--- config.mk ---
export PLATFORM = ihp-sg13g2
export DESIGN_NAME = regfile_dump_streamer
export DESIGN_NICKNAME = d
export VERILOG_FILES = /design/src/rtl/mips_debug_pkg.sv /design/src/rtl/regfile_dump_streamer.sv
export SDC_FILE = /design/constraint.sdc
export NUM_CORES = 1
export LEC_CHECK = 0
export ABC_CLOCK_PERIOD_IN_PS = 1000
export BUFFER_PORTS_ARGS = -buffer_cell sg13g2_buf_2
export CORE_UTILIZATION = 35
export DETAILED_ROUTE_END_ITERATION = 7
export GPL_TIMING_DRIVEN = 0
export PLACE_DENSITY = 0.58
export REMOVE_ABC_BUFFERS = 1
export SKIP_CTS_REPAIR_TIMING = 1
export SYNTH_ARGS = -nofsm -noshare
export SYNTH_HDL_FRONTEND = slang
export SYNTH_SLANG_ARGS = --single-unit
--- constraint.sdc ---
create_clock -name clk -period 1 [get_ports clk]
set_input_delay 0 -clock clk [delete_from_list [all_inputs] [get_ports clk]]
set_output_delay 0 -clock clk [all_outputs]
set_load 0.02 [all_outputs]
--- src/rtl/mips_debug_pkg.sv ---
// rtl/mips_debug_pkg.sv - shared types and constants for the MIPS register-dump engine
//
// Purpose: dump FSM state encoding and stream tag constants used by
//          regfile_dump_streamer and anything that decodes its output tags.
// Ports:   none (package).
package mips_debug_pkg;

  // Tag field width: one bit wider than a register index so the PC word
  // can be told apart from $0..$31.
  localparam int TAG_W = 6;

  // Tag carried by the program-counter word that opens every dump.
  localparam logic [TAG_W-1:0] TAG_PC = 6'd32;

  typedef enum logic [2:0] {
    ST_IDLE     = 3'd0,
    ST_EMIT_PC  = 3'd1,
    ST_READ     = 3'd2,
    ST_EMIT_REG = 3'd3,
    ST_FINISH   = 3'd4
  } dump_state_t;

endpackage

--- src/rtl/regfile_dump_streamer.sv ---
// rtl/regfile_dump_streamer.sv - streams a PC snapshot plus $0..$31 on a valid/ready port
//
// Purpose: debug readout engine for the single-cycle MIPS core. A start pulse
//          in IDLE snapshots the PC, then the register file is walked through
//          a dedicated read port, one word per READ/EMIT_REG pair.
// Ports:
//   clk        in   core clock, rising edge
//   rst_n      in   asynchronous active-low reset
//   start      in   one-cycle dump request (honoured in IDLE only)
//   pc_in      in   current program counter, captured at start
//   rf_raddr   out  register-file debug read address
//   rf_rdata   in   register-file debug read data (combinational from rf_raddr)
//   out_valid  out  stream word valid
//   out_ready  in   sink accepts word
//   out_data   out  stream word
//   out_tag    out  word identity: 32 = PC, 0..31 = register number
//   busy       out  dump in progress
//   done       out  one-cycle pulse after the last word is accepted
module regfile_dump_streamer
  import mips_debug_pkg::*;
#(
  parameter int DATA_W   = 32,
  parameter int NUM_REGS = 32,
  parameter int ADDR_W   = 5
) (
  input  logic              clk,
  input  logic              rst_n,
  input  logic              start,
  input  logic [DATA_W-1:0] pc_in,
  output logic [ADDR_W-1:0] rf_raddr,
  input  logic [DATA_W-1:0] rf_rdata,
  output logic              out_valid,
  input  logic              out_ready,
  output logic [DATA_W-1:0] out_data,
  output logic [TAG_W-1:0]  out_tag,
  output logic              busy,
  output logic              done
);

  localparam logic [ADDR_W-1:0] LAST_IDX = ADDR_W'(NUM_REGS - 1);

  dump_state_t       r_state;
  logic [ADDR_W-1:0] r_index;
  logic [ADDR_W-1:0] r_raddr;
  logic              r_valid;
  logic [DATA_W-1:0] r_data;
  logic [TAG_W-1:0]  r_tag;
  logic              r_busy;
  logic              r_done;

  logic              w_accept;
  logic              w_last;

  // out_ready only matters while a word is actually offered.
  assign w_accept = r_valid & out_ready;
  assign w_last   = (r_index == LAST_IDX);

  always_ff @(posedge clk or negedge rst_n) begin
    if (!rst_n) begin
      r_state <= ST_IDLE;
      r_index <= '0;
      r_raddr <= '0;
      r_valid <= 1'b0;
      r_data  <= '0;
      r_tag   <= '0;
      r_busy  <= 1'b0;
      r_done  <= 1'b0;
    end else begin
      r_done <= 1'b0;
      case (r_state)
        ST_IDLE: begin
          if (start) begin
            r_data  <= pc_in;
            r_tag   <= TAG_PC;
            r_valid <= 1'b1;
            r_busy  <= 1'b1;
            r_state <= ST_EMIT_PC;
          end
        end

        ST_EMIT_PC: begin
          if (w_accept) begin
            r_valid <= 1'b0;
            r_index <= '0;
            r_raddr <= '0;
            r_state <= ST_READ;
          end
        end

        // rf_raddr has been stable since the previous edge, so rf_rdata is
        // the live value of the addressed register this cycle.
        ST_READ: begin
          r_data  <= rf_rdata;
          r_tag   <= TAG_W'(r_index);
          r_valid <= 1'b1;
          r_state <= ST_EMIT_REG;
        end

        ST_EMIT_REG: begin
          if (w_accept) begin
            r_valid <= 1'b0;
            if (w_last) begin
              // busy drops and done rises together, so done is seen in
              // the FINISH cycle; the index is left parked at the top.
              r_busy  <= 1'b0;
              r_done  <= 1'b1;
              r_state <= ST_FINISH;
            end else begin
              r_index <= r_index + 1'b1;
              r_raddr <= r_index + 1'b1;
              r_state <= ST_READ;
            end
          end
        end

        // start is deliberately not looked at here: a new dump must be
        // requested from IDLE.
        ST_FINISH: begin
          r_state <= ST_IDLE;
        end

        default: begin
          r_state <= ST_IDLE;
          r_valid <= 1'b0;
          r_busy  <= 1'b0;
        end
      endcase
    end
  end

  assign rf_raddr  = r_raddr;
  assign out_valid = r_valid;
  assign out_data  = r_data;
  assign out_tag   = r_tag;
  assign busy      = r_busy;
  assign done      = r_done;

endmodule

# == Word level (Yosys, flattened, before mapping) ==
# Cells that the tools add are included.
# totals
reg_bits,49
out_inout_bits,46
# op_classes
addsub,1
eq_ne,11
muxes,22
bitwise_logic,3
n_reduce_logical,10
# op_table
op,count
$pmux 32 s2,1
$mux 32,1
$mux 5,3
$mux 3,4
$pmux 3 s4,1
$pmux 6 s2,1
$ne 2x2->1 const B,5
$pmux 5 s2,1
$reduce_and 4->1,2
$mux 1,7
$eq 3x2->1 const B,2
$mux 6,1
$reduce_and 3->1,2
$add 5x1->5 const B,1
$eq 5x5->1 const B,1
$pmux 1 s4,1
$reduce_bool 2->1,2
$eq 3x1->1 const B,1
$eq 3x3->1 const B,1
$logic_not 3->1,1
$pmux 1 s3,1
$reduce_or 3->1,1
$ne 2x1->1 const B,1
$not 1->1,2
3 further kinds,3

# == Depth between registers and ports, before layout ==
# Gate-level depths: netlist of the first run.
# logic_depth
word_depth,4
mapped_depth,5

# == Least setup slack after synthesis of the first run ==
# Ideal clock, no wire load.
# synth_path
path_type,register to register
start,register rf_raddr[0] (netlist name)
end,register r_raddr[0] (netlist: rf_raddr[0])
arrival_time_ps,845
required_time_ps,881
slack_ps,37
stages_incl_launch_ff,5
path_buffers,0
synth_period_minus_slack_ps,963
cell_sequence,dfrbpq_1 and4_1 nand3_1 and2_1 mux2_1
# synth_rtl
element,line_no,rtl
"end signal, assigned",regfile_dump_streamer.sv:110,r_raddr <= r_index + 1'b1;
"end, declared",regfile_dump_streamer.sv:44,logic [ADDR_W-1:0] r_raddr;

# == Worst setup path after layout of the first run ==
# layout_path
start,register r_state[2]
end,register r_data[18] (netlist: out_data[18])
# layout_via
elab_chain_len,3
elab_cells_between_ends,6
cone_classes,eq/ne (2); mux (1); reduce/logical (3)
# layout_lines
element,line_no,rtl
"start, declared",regfile_dump_streamer.sv:42,dump_state_t r_state;
"start signal, assigned",regfile_dump_streamer.sv:60,r_state <= ST_IDLE;
"start signal, assigned",regfile_dump_streamer.sv:77,r_state <= ST_EMIT_PC;
"start signal, assigned",regfile_dump_streamer.sv:86,r_state <= ST_READ;
$eq 3x2->1 / $logic_not 3->1 (equally long branches),regfile_dump_streamer.sv:70,case (r_state)
$reduce_bool 2->1 (no source line) / $ne 2x2->1 (equally long branches),-,
$reduce_and 2->1 (no source line),-,
"end signal, assigned",regfile_dump_streamer.sv:73,r_data <= pc_in;
"end signal, assigned",regfile_dump_streamer.sv:93,r_data <= rf_rdata;
"end, declared",regfile_dump_streamer.sv:46,logic [DATA_W-1:0] r_data;
# Parallel ways exist; a longest one is shown, timed or not.
# A chain may end at the register's enable or synchronous reset.

==> results of run 1 <==
-- registers in the layout, indices dropped and copies added, names as in the netlist --
register and cells:
rf_raddr 5, r_state 3, out_data 32, out_tag 6, out_valid 1, busy 1
done 1
-- report_power, final --
group          internal [mW]  switching (mW)
Clock                  0.353           0.432
Combinational           2.28            1.63
Sequential              3.87           0.335
Total                   6.49            2.40
-- metal layers --
layer	global-route usage [%]	share of wire [%]	up-vias
Metal3	10.8	49	18
Metal2	13.3	51	849
Metal4	0	0.65	0
Metal1	-	-	1050
Metal5	0	0	-
-- layout by cell type (no fill, tap or decap) --
cell type	instances
and4_1	1
buf_2	115
nand2b_1	3
dfrbpq_2	6
nand2_1	4
and2_1	4
inv_1	17
a22oi_1	6
a21o_1	2
buf_8	6
dlygate4sd3_1	1
nor2_1	4
nor2b_1	4
nand4_1	3
nor3_1	1
and3_2	1
nand3_1	2
dfrbpq_1	43
and3_1	1
nand2_2	2
nor4_1	1
buf_16	5
o21ai_1	7
a21oi_1	4
buf_4	12
mux2_1	65
nand3b_1	1
nor2_2	2
nor2b_2	1
buf_1	39
-- through the flow --
step	hold WS [ns]	instance area, µm²	setup slack, ns	total power, mW
finish	0.0401	6100	-0.0415	8.89
global route	0.0179	6100	-0.0946	9.35
CTS	-0.0431	5510	-0.543	8.13
detailed placement	0.217	5340	-0.531	7.34
global placement	0.208	5180	-1.42	7.21
floorplan	0.0970	4150	-0.819	6.25
-- final cells by class --
type	instances	area (µm²)	share of cell area (%)
Sequential cell	49	2410	39.6
Timing Repair Buffer	169	1750	28.8
Multi-Input combinational cell	119	1710	28.0
Clock buffer	9	131	2.14
Inverter	10	54.4	0.893
Clock inverter	7	38.1	0.625
-- tightest hold or removal path, cell delays in order --
cell and delay [ns]:
buf_2 0.07, nor2_1 0.04, o21ai_1 0.08, nand2_1 0.05
-- worst max path at each step --
stage | end | slack [ns] | depth (start not counted)
floorplan | out_data[0] | -0.82 | 3
global placement | out_data[2] | -1.42 | 3
detailed placement | out_data[9] | -0.53 | 7
CTS | out_data[9] | -0.54 | 7
global route | out_data[18] | -0.09 | 6
finish | out_data[18] | -0.04 | 6
-- cells by family after synthesis --
| group | count (synthesis) |
|---|---|
| AOI/OAI and AO/OA | 19 |
| buffers and inverters | 19 |
| DFF | 49 |
| muxes | 65 |
| and+or+nand+nor | 35 |
==> results.md, run 1 <==
- Outcome: complete, but fails checks
- Violated checks: setup timing
- Achievable Freq: between 900 and 1000 MHz
- Vias in the first global route: 2122
- Antenna viol nets, final: 0
- Crit path time final: 1.04 ns
- Area Growth Syn to Fin: 41.1%
- Buf+Inv Stages, Crit Path: 3
- Period utilization: 104%
- RSZ-0062 raised after global routing: yes
- Critical path, cell by cell: nor2_2 > nor2b_2 > buf_8 > buf_8 > buf_1 > mux2_1
- Crit Path Category: flop to flop
- PD cells: 1460 nW/µm²
- Avg Inst Size Synth: 23.1 µm²
- Drt total wl: 9.62 mm
- Hold path startpoint: out_ready
- Simple-Gate Fraction of Synth Area: 7.64%
- Drt first pass iters: 4
- First-pass GRT wire length: 14.0 mm
- Main flop type after synthesis: dfrbpq_1
- Hpwl dp: 7.48 mm
- Critical Path Start: r_state[2]
- H-tree Lvls: 3
- TritonCTS clock tree: done
- R2r endpoint: out_data[18]
- WP data arrival: 1.16 ns
- Row Count: 29
- Port bufs: 113
- Top-count cell post-synth: mux2_1
- CTS sink count: 49
- Final core utilization: 50.4%
- Pin count of the biggest net entering global routing: 9
- Core area: 12100 µm²
- Hold path endpoint: out_valid
- Worst-margin pin slew: 0.241 ns
- Worst-Skew Late Latency: 0.23 ns
- Min-Delay Path Class: primary input to flop
- Ys Warns: 1
- Final Non-Filler Cells: 363
- Crit path largest cell delay: 0.21 ns
- Fraction of layout cells with a size suffix above 1: 41.3%
- Most frequent CP cell: buf_8
- Mapped cell area: approximately 4300 µm²
- Clk pin slew, worst setup/hold paths: 0.05 ns
- Setup Skew: 0.00246 ns
- Mux contribution to synthesized area: a little over a quarter
- Setup slack after layout: -0.0415 ns
- Width of the die: roughly 150 µm
- Fin. max-slew vios: 0
- WL Metal3: about 4.7 mm
- Pleak: approximately 420 nW
- Antenna cells: 0
- Tapcell count: 0
- Max Root-Sink Buffers: 2
- Slew headroom: 90.4%
- Pins over their fanout limit: 0
- Register-to-Register Setup Slack: -0.04 ns
- Slowest CP cell: dfrbpq_2
- XOR/XNOR share of the synthesized area: 0%
- Register bit total from synthesis: 49
- Max IR drop VDD: ~11000 µV
- Via count: approximately 1900
- CP required: between 1 and 1.5 ns
- Initial core utilization: 35.7%
- Global route overflow: 0
- CP top delay family: simple AND/OR/NAND/NOR gates
- CTS root buf: buf_4
- Final hold violation count: 0
- Hold path depth: 4
- Layout fillers: 694
- Final setup fails: 13
- DRC: 0
- Crit end category: flop
- Top-area cell type share of the netlist area: a little under three fifths
- Gate Count Post-Synth: 187
- Placer Congestion: between 0.5 and 0.6
- Post-synthesis compound-gate area fraction: 4.40%
- Vias per cell: roughly 5.3
- Max-Cap Viols: 0
- Post-synthesis sequential area ratio: 55.6%
- Ports: 114
- Synth top cells by count: 65 x mux2_1, 49 x dfrbpq_1, 10 x inv_1, 7 x o21ai_1
- Die Ht: 146 µm
- Length of routed Metal4 wiring: between 60 and 70 µm
- WL per Instance: between 20 and 30 µm
- Initial DRC Count: 83
- Post-Place Cells: 313
- Die area: 21300 µm²
- CTS Buf Count: 9
- Critical path fanouts, max: 5
- Fin nets: between 400 and 500
- Metal2 wire length: 4.88 mm
- Fin Setup TNS: -0.169 ns
- FF-to-FF Start: r_state[2]
- Startpoint types: flop
- Depth of the most critical reg-to-reg path: 6
- Initial antenna violation count: 0
- Overall routing resource usage: 5.97%
- Distinct cell type count after synthesis: 24
- Largest family of logic cells by synthesized area: multiplexers
- Yosys top cell by area: dfrbpq_1
- Dominant cells by area after synthesis: dfrbpq_1 56%, mux2_1 27%, buf_8 3.3%, a22oi_1 1.5%, o21ai_1 1.5%
Note: power is estimated with default switching activity, not from simulation.
==> inputs of run 2 (changes only) <==
--- a/config.mk
+++ b/config.mk
@@ -5,12 +5,12 @@
 export SDC_FILE = /design/constraint.sdc
 export NUM_CORES = 1
 export LEC_CHECK = 0
-export ABC_CLOCK_PERIOD_IN_PS = 1000
-export BUFFER_PORTS_ARGS = -buffer_cell sg13g2_buf_2
+export ABC_CLOCK_PERIOD_IN_PS = 1150
 export CORE_UTILIZATION = 35
 export DETAILED_ROUTE_END_ITERATION = 7
+export DONT_BUFFER_PORTS = 1
 export GPL_TIMING_DRIVEN = 0
-export PLACE_DENSITY = 0.58
+export PLACE_DENSITY = 0.48
 export REMOVE_ABC_BUFFERS = 1
 export SKIP_CTS_REPAIR_TIMING = 1
 export SYNTH_ARGS = -nofsm -noshare
==> constraint.sdc (replaced) <==
create_clock -name clk -period 1.15 [get_ports clk]
set_input_delay 0 -clock clk [delete_from_list [all_inputs] [get_ports clk]]
set_output_delay 0 -clock clk [all_outputs]
set_load 0.02 [all_outputs]
==> run 2 against run 1 <==
Against the previous run: the run ends with fanout limit unresolved; wire length is 4.3% higher; sequential cell count stayed put; worst hold slack worse by 0.034 ns; utilization is 3.6 points lower; setup slack better by 0.089 ns; first-iteration DRC count is 3.6% lower; count of clock-buffer cells in the layout stayed put; largest cell class unchanged; highest routed layer unchanged.
==> results.md, run 2 (synthesis results as in run 1) <==
- Sw Share: 28.4% (was 27.0%)
- Outcome: complete, but fails checks (unchanged)
- PD cells: 1220 nW/µm² (was 1460 nW/µm²)
- Max IR drop VDD: 7980 µV (was 11200 µV)
- Int Pwr: 4.96 mW (was 6.49 mW)
- Gate power share: 29.5% (was 43.9%)
- Max FFs per register: 32 (unchanged)
- WL per Instance: 36.6 µm (was 26.5 µm)
- Hpwl dp: 6.87 mm (was 7.48 mm)
- Critical path fanouts, max: 8 (was 5)
- Crit Path Category: flop to flop (unchanged)
- Length of routed Metal4 wiring: 300 µm (was 63 µm)
- Ports: 114 (unchanged)
- GR Util Metal3: 8.47% (was 10.8%)
- Depth of the most critical reg-to-reg path: 6 (unchanged)
- Clock power frac: 10.1% (was 8.8%)
- Placer Congestion: 0.570 (was 0.590)
- Final hold violation count: 0 (unchanged)
- Post-Place Cells: 190 (was 313)
- Overall routing resource usage: 5.61% (was 5.97%)
- Most frequent cells in the layout: 65 x mux2_1, 65 x dlygate4sd3_1, 44 x dfrbpq_1 (was 115 x buf_2, 65 x mux2_1, 43 x dfrbpq_1)
- CP required: 1.27 ns (was 1.12 ns)
- Antenna viol nets, final: 0 (unchanged)
- Achievable Freq: 907 MHz (was 960 MHz)
- Grt Metal4 use: 0.108% (was 0%)
- Pleak: 456 nW (was 420 nW)
- Width of the die: 146 µm (unchanged)
- Hold path startpoint: pc_in[29] (was out_ready)
- Initial DRC Count: 80 (was 83)
- Fin Setup TNS: 0 ns (was -0.169 ns)
- First-pass GRT wire length: 12.7 mm (was 14.0 mm)
- Layout fillers: 657 (was 694)
- Final setup fails: 0 (was 13)
- Crit path time final: 1.10 ns (was 1.04 ns)
- Power Total: 6.92 mW (was 8.89 mW)
- Worst-Skew Late Latency: 0.23 ns (about the same)
- Hold path endpoint: out_data[29] (was out_valid)
- Period utilization: 95.9% (was 104%)
- Global route overflow: 0 (unchanged)
- Max-Cap Viols: 0 (unchanged)
- WL Metal3: 3.82 mm (was 4.68 mm)
- CTS Buf Count: 9 (unchanged)
- GR Util Metal2: 14.6% (was 13.3%)
- FF-to-FF Start: r_state[1] (was r_state[2])
- Fraction of layout cells with a size suffix above 1: 10.6% (was 41.3%)
- R2r endpoint: out_data[20] (was out_data[18])
- Final Non-Filler Cells: 274 (was 363)
- Antenna cells: 0 (unchanged)
- Core area: 12100 µm² (unchanged)
- Fin nets: 337 (was 426)
- Vias in the first global route: 1582 (was 2122)
- Fin. max-slew vios: 0 (unchanged)
- DRC: 0 (unchanged)
- H-tree Lvls: 3 (unchanged)
- Port bufs: 0 (was 113)
- Pins over their fanout limit: 1 (was 0)
- WP data arrival: 1.22 ns (was 1.16 ns)
- Initial antenna violation count: 0 (unchanged)
- Startpoint types: flop (unchanged)
- Setup Skew: 0.00391 ns (was 0.00246 ns)
- CTS root buf: buf_4 (unchanged)
- Drt total wl: 10.0 mm (was 9.62 mm)
- Violated checks: fanout limit (was setup timing)
- Area Growth Syn to Fin: 31.0% (was 41.1%)
- CTS sink count: 49 (unchanged)
- Max Root-Sink Buffers: 2 (unchanged)
- Row Count: 29 (unchanged)
- Clk pin slew, worst setup/hold paths: 0.05 ns (about the same)
- Worst-margin pin slew: 0.193 ns (was 0.241 ns)
- TritonCTS clock tree: done (unchanged)
- Reg power frac: 60.4% (was 47.2%)
- Metal2 wire length: 5.91 mm (was 4.88 mm)
- Initial core utilization: 35.7% (unchanged)
- Tapcell count: 0 (unchanged)
- Slew headroom: 92.3% (was 90.4%)
- Min-Delay Path Class: primary input to flop (unchanged)
- Vias per cell: 6.48 (was 5.28)
- Switching pwr: 1.96 mW (was 2.40 mW)
- Die Ht: 146 µm (unchanged)
- Crit end category: flop (unchanged)
- Via count: 1776 (was 1917)
- Drt first pass iters: 4 (unchanged)
- Hold path depth: 2 (was 4)
- Die area: 21300 µm² (unchanged)
- Pin count of the biggest net entering global routing: 50 (was 9)
- Register-to-Register Setup Slack: 0.05 ns (was -0.04 ns)
- Grt peak-use layer: Metal2 (unchanged)
==> run 2: power groups by stage <==
stage | sequential [mW] | clock, mW | combinational, mW
floorplan | 4.03 | 0 | 1.40
global placement | 4.25 | 0 | 1.59
detailed placement | 4.22 | 0 | 1.67
CTS | 4.20 | 0.722 | 1.66
global route | 4.27 | 0.790 | 2.20
finish | 4.18 | 0.698 | 2.04
==> run 2: layout make-up <==
class,count,area [µm²],share of cell area [%]
clock buffer,9,131,2.31
clock inverter,7,38.1,0.673
inverter,10,54.4,0.962
sequential,49,2410,42.6
multi-input combinational,119,1710,30.2
timing repair buffer,80,1320,23.3
==> run 2: how the worst max path moves through the flow <==
| stage | to | cells after the start | start | slack, ns |
|---|---|---|---|---|
| floorplan | out_data[0] | 3 | r_state[0] | -0.67 |
| global placement | out_data[23] | 3 | r_state[1] | -1.14 |
| detailed placement | out_data[24] | 6 | r_state[2] | -0.43 |
| CTS | out_data[1] | 6 | r_state[2] | -0.45 |
| global route | out_data[20] | 6 | r_state[1] | -0.02 |
| finish | out_data[20] | 6 | r_state[1] | 0.05 |
==> run 2: critical path: stages, from the launching register on <==
cell      delay (ns)
dfrbpq_1        0.19
buf_1           0.12
nand2_2         0.09
buf_4           0.15
buf_4           0.15
mux2_1          0.19
mux2_1          0.12
==> run 2: stage by stage <==
step	area (µm²)	setup WS [ns]	util [%]	hold slack, ns
5_1_grt	5660	-0.0194	46.8	-0.00908
3_5_place_dp	4240	-0.434	35.1	0.115
6_report	5660	0.0474	46.8	0.00580
3_3_place_gp	4150	-1.14	34.3	0.127
4_1_cts	4410	-0.452	36.4	-0.131
2_1_floorplan	4150	-0.669	-	0.0970
==> run 2: metal layers <==
metal,vias up,share of wire (%)
Metal1,872,-
Metal2,836,59
Metal3,68,38
Metal4,0,3.0
Metal5,-,0
==> inputs of run 3 (changes only) <==
--- a/config.mk
+++ b/config.mk
@@ -7,9 +7,10 @@
 export LEC_CHECK = 0
 export ABC_CLOCK_PERIOD_IN_PS = 1150
 export CORE_UTILIZATION = 35
+export CTS_BUF_LIST = sg13g2_buf_8
 export DETAILED_ROUTE_END_ITERATION = 7
 export DONT_BUFFER_PORTS = 1
-export GPL_TIMING_DRIVEN = 0
+export MAX_ROUTING_LAYER = Metal4
 export PLACE_DENSITY = 0.48
 export REMOVE_ABC_BUFFERS = 1
 export SKIP_CTS_REPAIR_TIMING = 1
==> run 3 against run 2 <==
Against the previous run: total power increased by 0.80%; global-route usage grew 2.1 points; critical endpoint is now rf_raddr[0]; first-iteration DRC count decreased by 28%; register-to-register slack gained 0.08 ns; combinational power shrank 8%; the flow still finishes with violations (fanout limit); utilization shrank 8.1 points; maximum frequency rose by 8.2%.
==> results.md, run 3 (synthesis results as in run 1) <==
- Max FFs per register: 32 (unchanged)
- Placer Congestion: 0.720 (was 0.570)
- H-tree Lvls: 3 (unchanged)
- Startpoint types: flop (unchanged)
- Final setup fails: 0 (unchanged)
- DRC: 0 (unchanged)
- CTS root buf: buf_8 (was buf_4)
- Worst-Skew Late Latency: 0.18 ns (was 0.23 ns)
- Layout fillers: 731 (was 657)
- Multi-input gate area: 1700 µm² (was 1710 µm²)
- Switching pwr: 1.90 mW (was 1.96 mW)
- RSZ-0062 raised after global routing: no
- Hpwl dp: 6.82 mm (was 6.87 mm)
- Fin. max-slew vios: 0 (unchanged)
- Overall routing resource usage: 7.70% (was 5.61%)
- Crit path time final: 1.02 ns (was 1.10 ns)
- Drt total wl: 8.47 mm (was 10.0 mm)
- Slew headroom: 92.1% (was 92.3%)
- Fin nets: 279 (was 337)
- Violated checks: fanout limit (unchanged)
- Clk pin slew, worst setup/hold paths: 0.03 ns (was 0.05 ns)
- Global route overflow: 0 (unchanged)
- Most frequent cells in the layout: 65 x mux2_1, 49 x dfrbpq_1, 17 x inv_1 (was 65 x mux2_1, 65 x dlygate4sd3_1, 44 x dfrbpq_1)
- Tapcell count: 0 (unchanged)
- CTS Buf Count: 9 (unchanged)
- Fin Setup TNS: 0 ns (unchanged)
- TritonCTS clock tree: done (unchanged)
- WL Metal3: 3.66 mm (was 3.82 mm)
- Final hold violation count: 0 (unchanged)
- Width of the die: 146 µm (unchanged)
- Die area: 21300 µm² (unchanged)
- Initial antenna violation count: 0 (unchanged)
- Metal2 wire length: 4.74 mm (was 5.91 mm)
- Pin count of the biggest net entering global routing: 50 (unchanged)
- Period utilization: 88.6% (was 95.9%)
- Int Pwr: 5.07 mW (was 4.96 mW)
- WP data arrival: 1.08 ns (was 1.22 ns)
- Row Count: 29 (unchanged)
- CP required: 1.21 ns (was 1.27 ns)
- Initial DRC Count: 58 (was 80)
- Gate power share: 26.8% (was 29.5%)
- Antenna cells: 0 (unchanged)
- Vias in the first global route: 1598 (was 1582)
- Outcome: complete, but fails checks (unchanged)
- Min-Delay Path Class: primary input to flop (unchanged)
- PD cells: 1490 nW/µm² (was 1220 nW/µm²)
- Core area: 12100 µm² (unchanged)
- DP Worst Slack: 0.131 ns (was -0.434 ns)
- Achievable Freq: 982 MHz (was 907 MHz)
- Pleak: 495 nW (was 456 nW)
- Length of routed Metal4 wiring: 73 µm (was 300 µm)
- Post-Place Cells: 198 (was 190)
- Final Non-Filler Cells: 216 (was 274)
- Max IR drop VDD: 17200 µV (was 7980 µV)
- Fraction of layout cells with a size suffix above 1: 9.26% (was 10.6%)
- Vias per cell: 6.86 (was 6.48)
- Reg area: 2400 µm² (was 2410 µm²)
- Max Root-Sink Buffers: 2 (unchanged)
- Crit end category: flop (unchanged)
- Pins over their fanout limit: 1 (unchanged)
- Worst-margin pin slew: 0.199 ns (was 0.193 ns)
- Setup slack after layout: 0.131 ns (was 0.0474 ns)
- Most common cell after layout, fill and taps aside: mux2_1
- Die Ht: 146 µm (unchanged)
- Area Growth Syn to Fin: 8.32% (was 31.0%)
- Sw Share: 27.3% (was 28.4%)
- First-pass GRT wire length: 12.6 mm (was 12.7 mm)
- WL per Instance: 39.2 µm (was 36.6 µm)
- Setup Skew: 0.00724 ns (was 0.00391 ns)
- Crit Path Category: flop to flop (unchanged)
- Initial core utilization: 35.7% (unchanged)
- Ports: 114 (unchanged)
- CTS sink count: 49 (unchanged)
- Reg power frac: 58.6% (was 60.4%)
- Max-Cap Viols: 0 (unchanged)
- Clock power frac: 14.7% (was 10.1%)
- Port bufs: 0 (unchanged)
- WHS: 0.0225 ns (was 0.00580 ns)
- Critical path fanouts, max: 6 (was 8)
- Via count: 1482 (was 1776)
- Drt first pass iters: 4 (unchanged)
- Antenna viol nets, final: 0 (unchanged)
==> run 3: worst paths after layout <==
kind / endpoint / depth (start not counted) / from / slack [ns]
hold / removal: out_valid / 3 / out_ready / 0.02
setup / recovery: rf_raddr[0] / 5 / r_state[2] / 0.13
max in group asynchronous: out_data[11] / 1 / rst_n / 1.06
min in group asynchronous: out_data[5] / 1 / rst_n / 0.06
hold reg to reg: out_tag[5] / 2 / out_tag[5] / 0.35
setup reg to reg: rf_raddr[0] / 5 / r_state[2] / 0.13
==> run 3: layer usage <==
layer | vias up | part of all wire (%) | GRT usage (%)
Metal1 | 756 | - | -
Metal2 | 716 | 56 | 14.2
Metal3 | 10 | 43 | 8.63
Metal4 | 0 | 0.86 | 0
Metal5 | - | 0 | -
==> run 3: critical path, stage by stage (launching register included) <==
cell      delay (ns)
dfrbpq_1        0.18
buf_1           0.11
nand2b_1        0.14
nor2_2          0.15
and2_1          0.15
mux2_1          0.16
==> run 3: final cells by class <==
type | count | area share [%]
Timing Repair Buffer | 22 | 5.85
Multi-Input combinational cell | 119 | 36.3
Inverter | 10 | 1.16
Clock inverter | 7 | 0.814
Clock buffer | 9 | 4.54
Sequential cell | 49 | 51.3
==> run 3: power by group through the flow <==
stage / registers, mW / clock network, mW / logic, mW
detailed placement: 4.14 / 0 / 1.87
CTS: 4.13 / 1.05 / 1.87
global placement: 4.14 / 0 / 1.82
floorplan: 4.03 / 0 / 1.40
finish: 4.09 / 1.02 / 1.87
global route: 4.17 / 1.13 / 2.07
==> run 3: per-stage QoR <==
step / utilization (%) / total power [mW] / instance area, µm²
floorplan: - / 5.43 / 4150
global placement: 36.1 / 5.96 / 4370
detailed placement: 36.1 / 6.01 / 4370
CTS: 38.2 / 7.05 / 4620
global route: 38.7 / 7.36 / 4680
finish: 38.7 / 6.98 / 4680
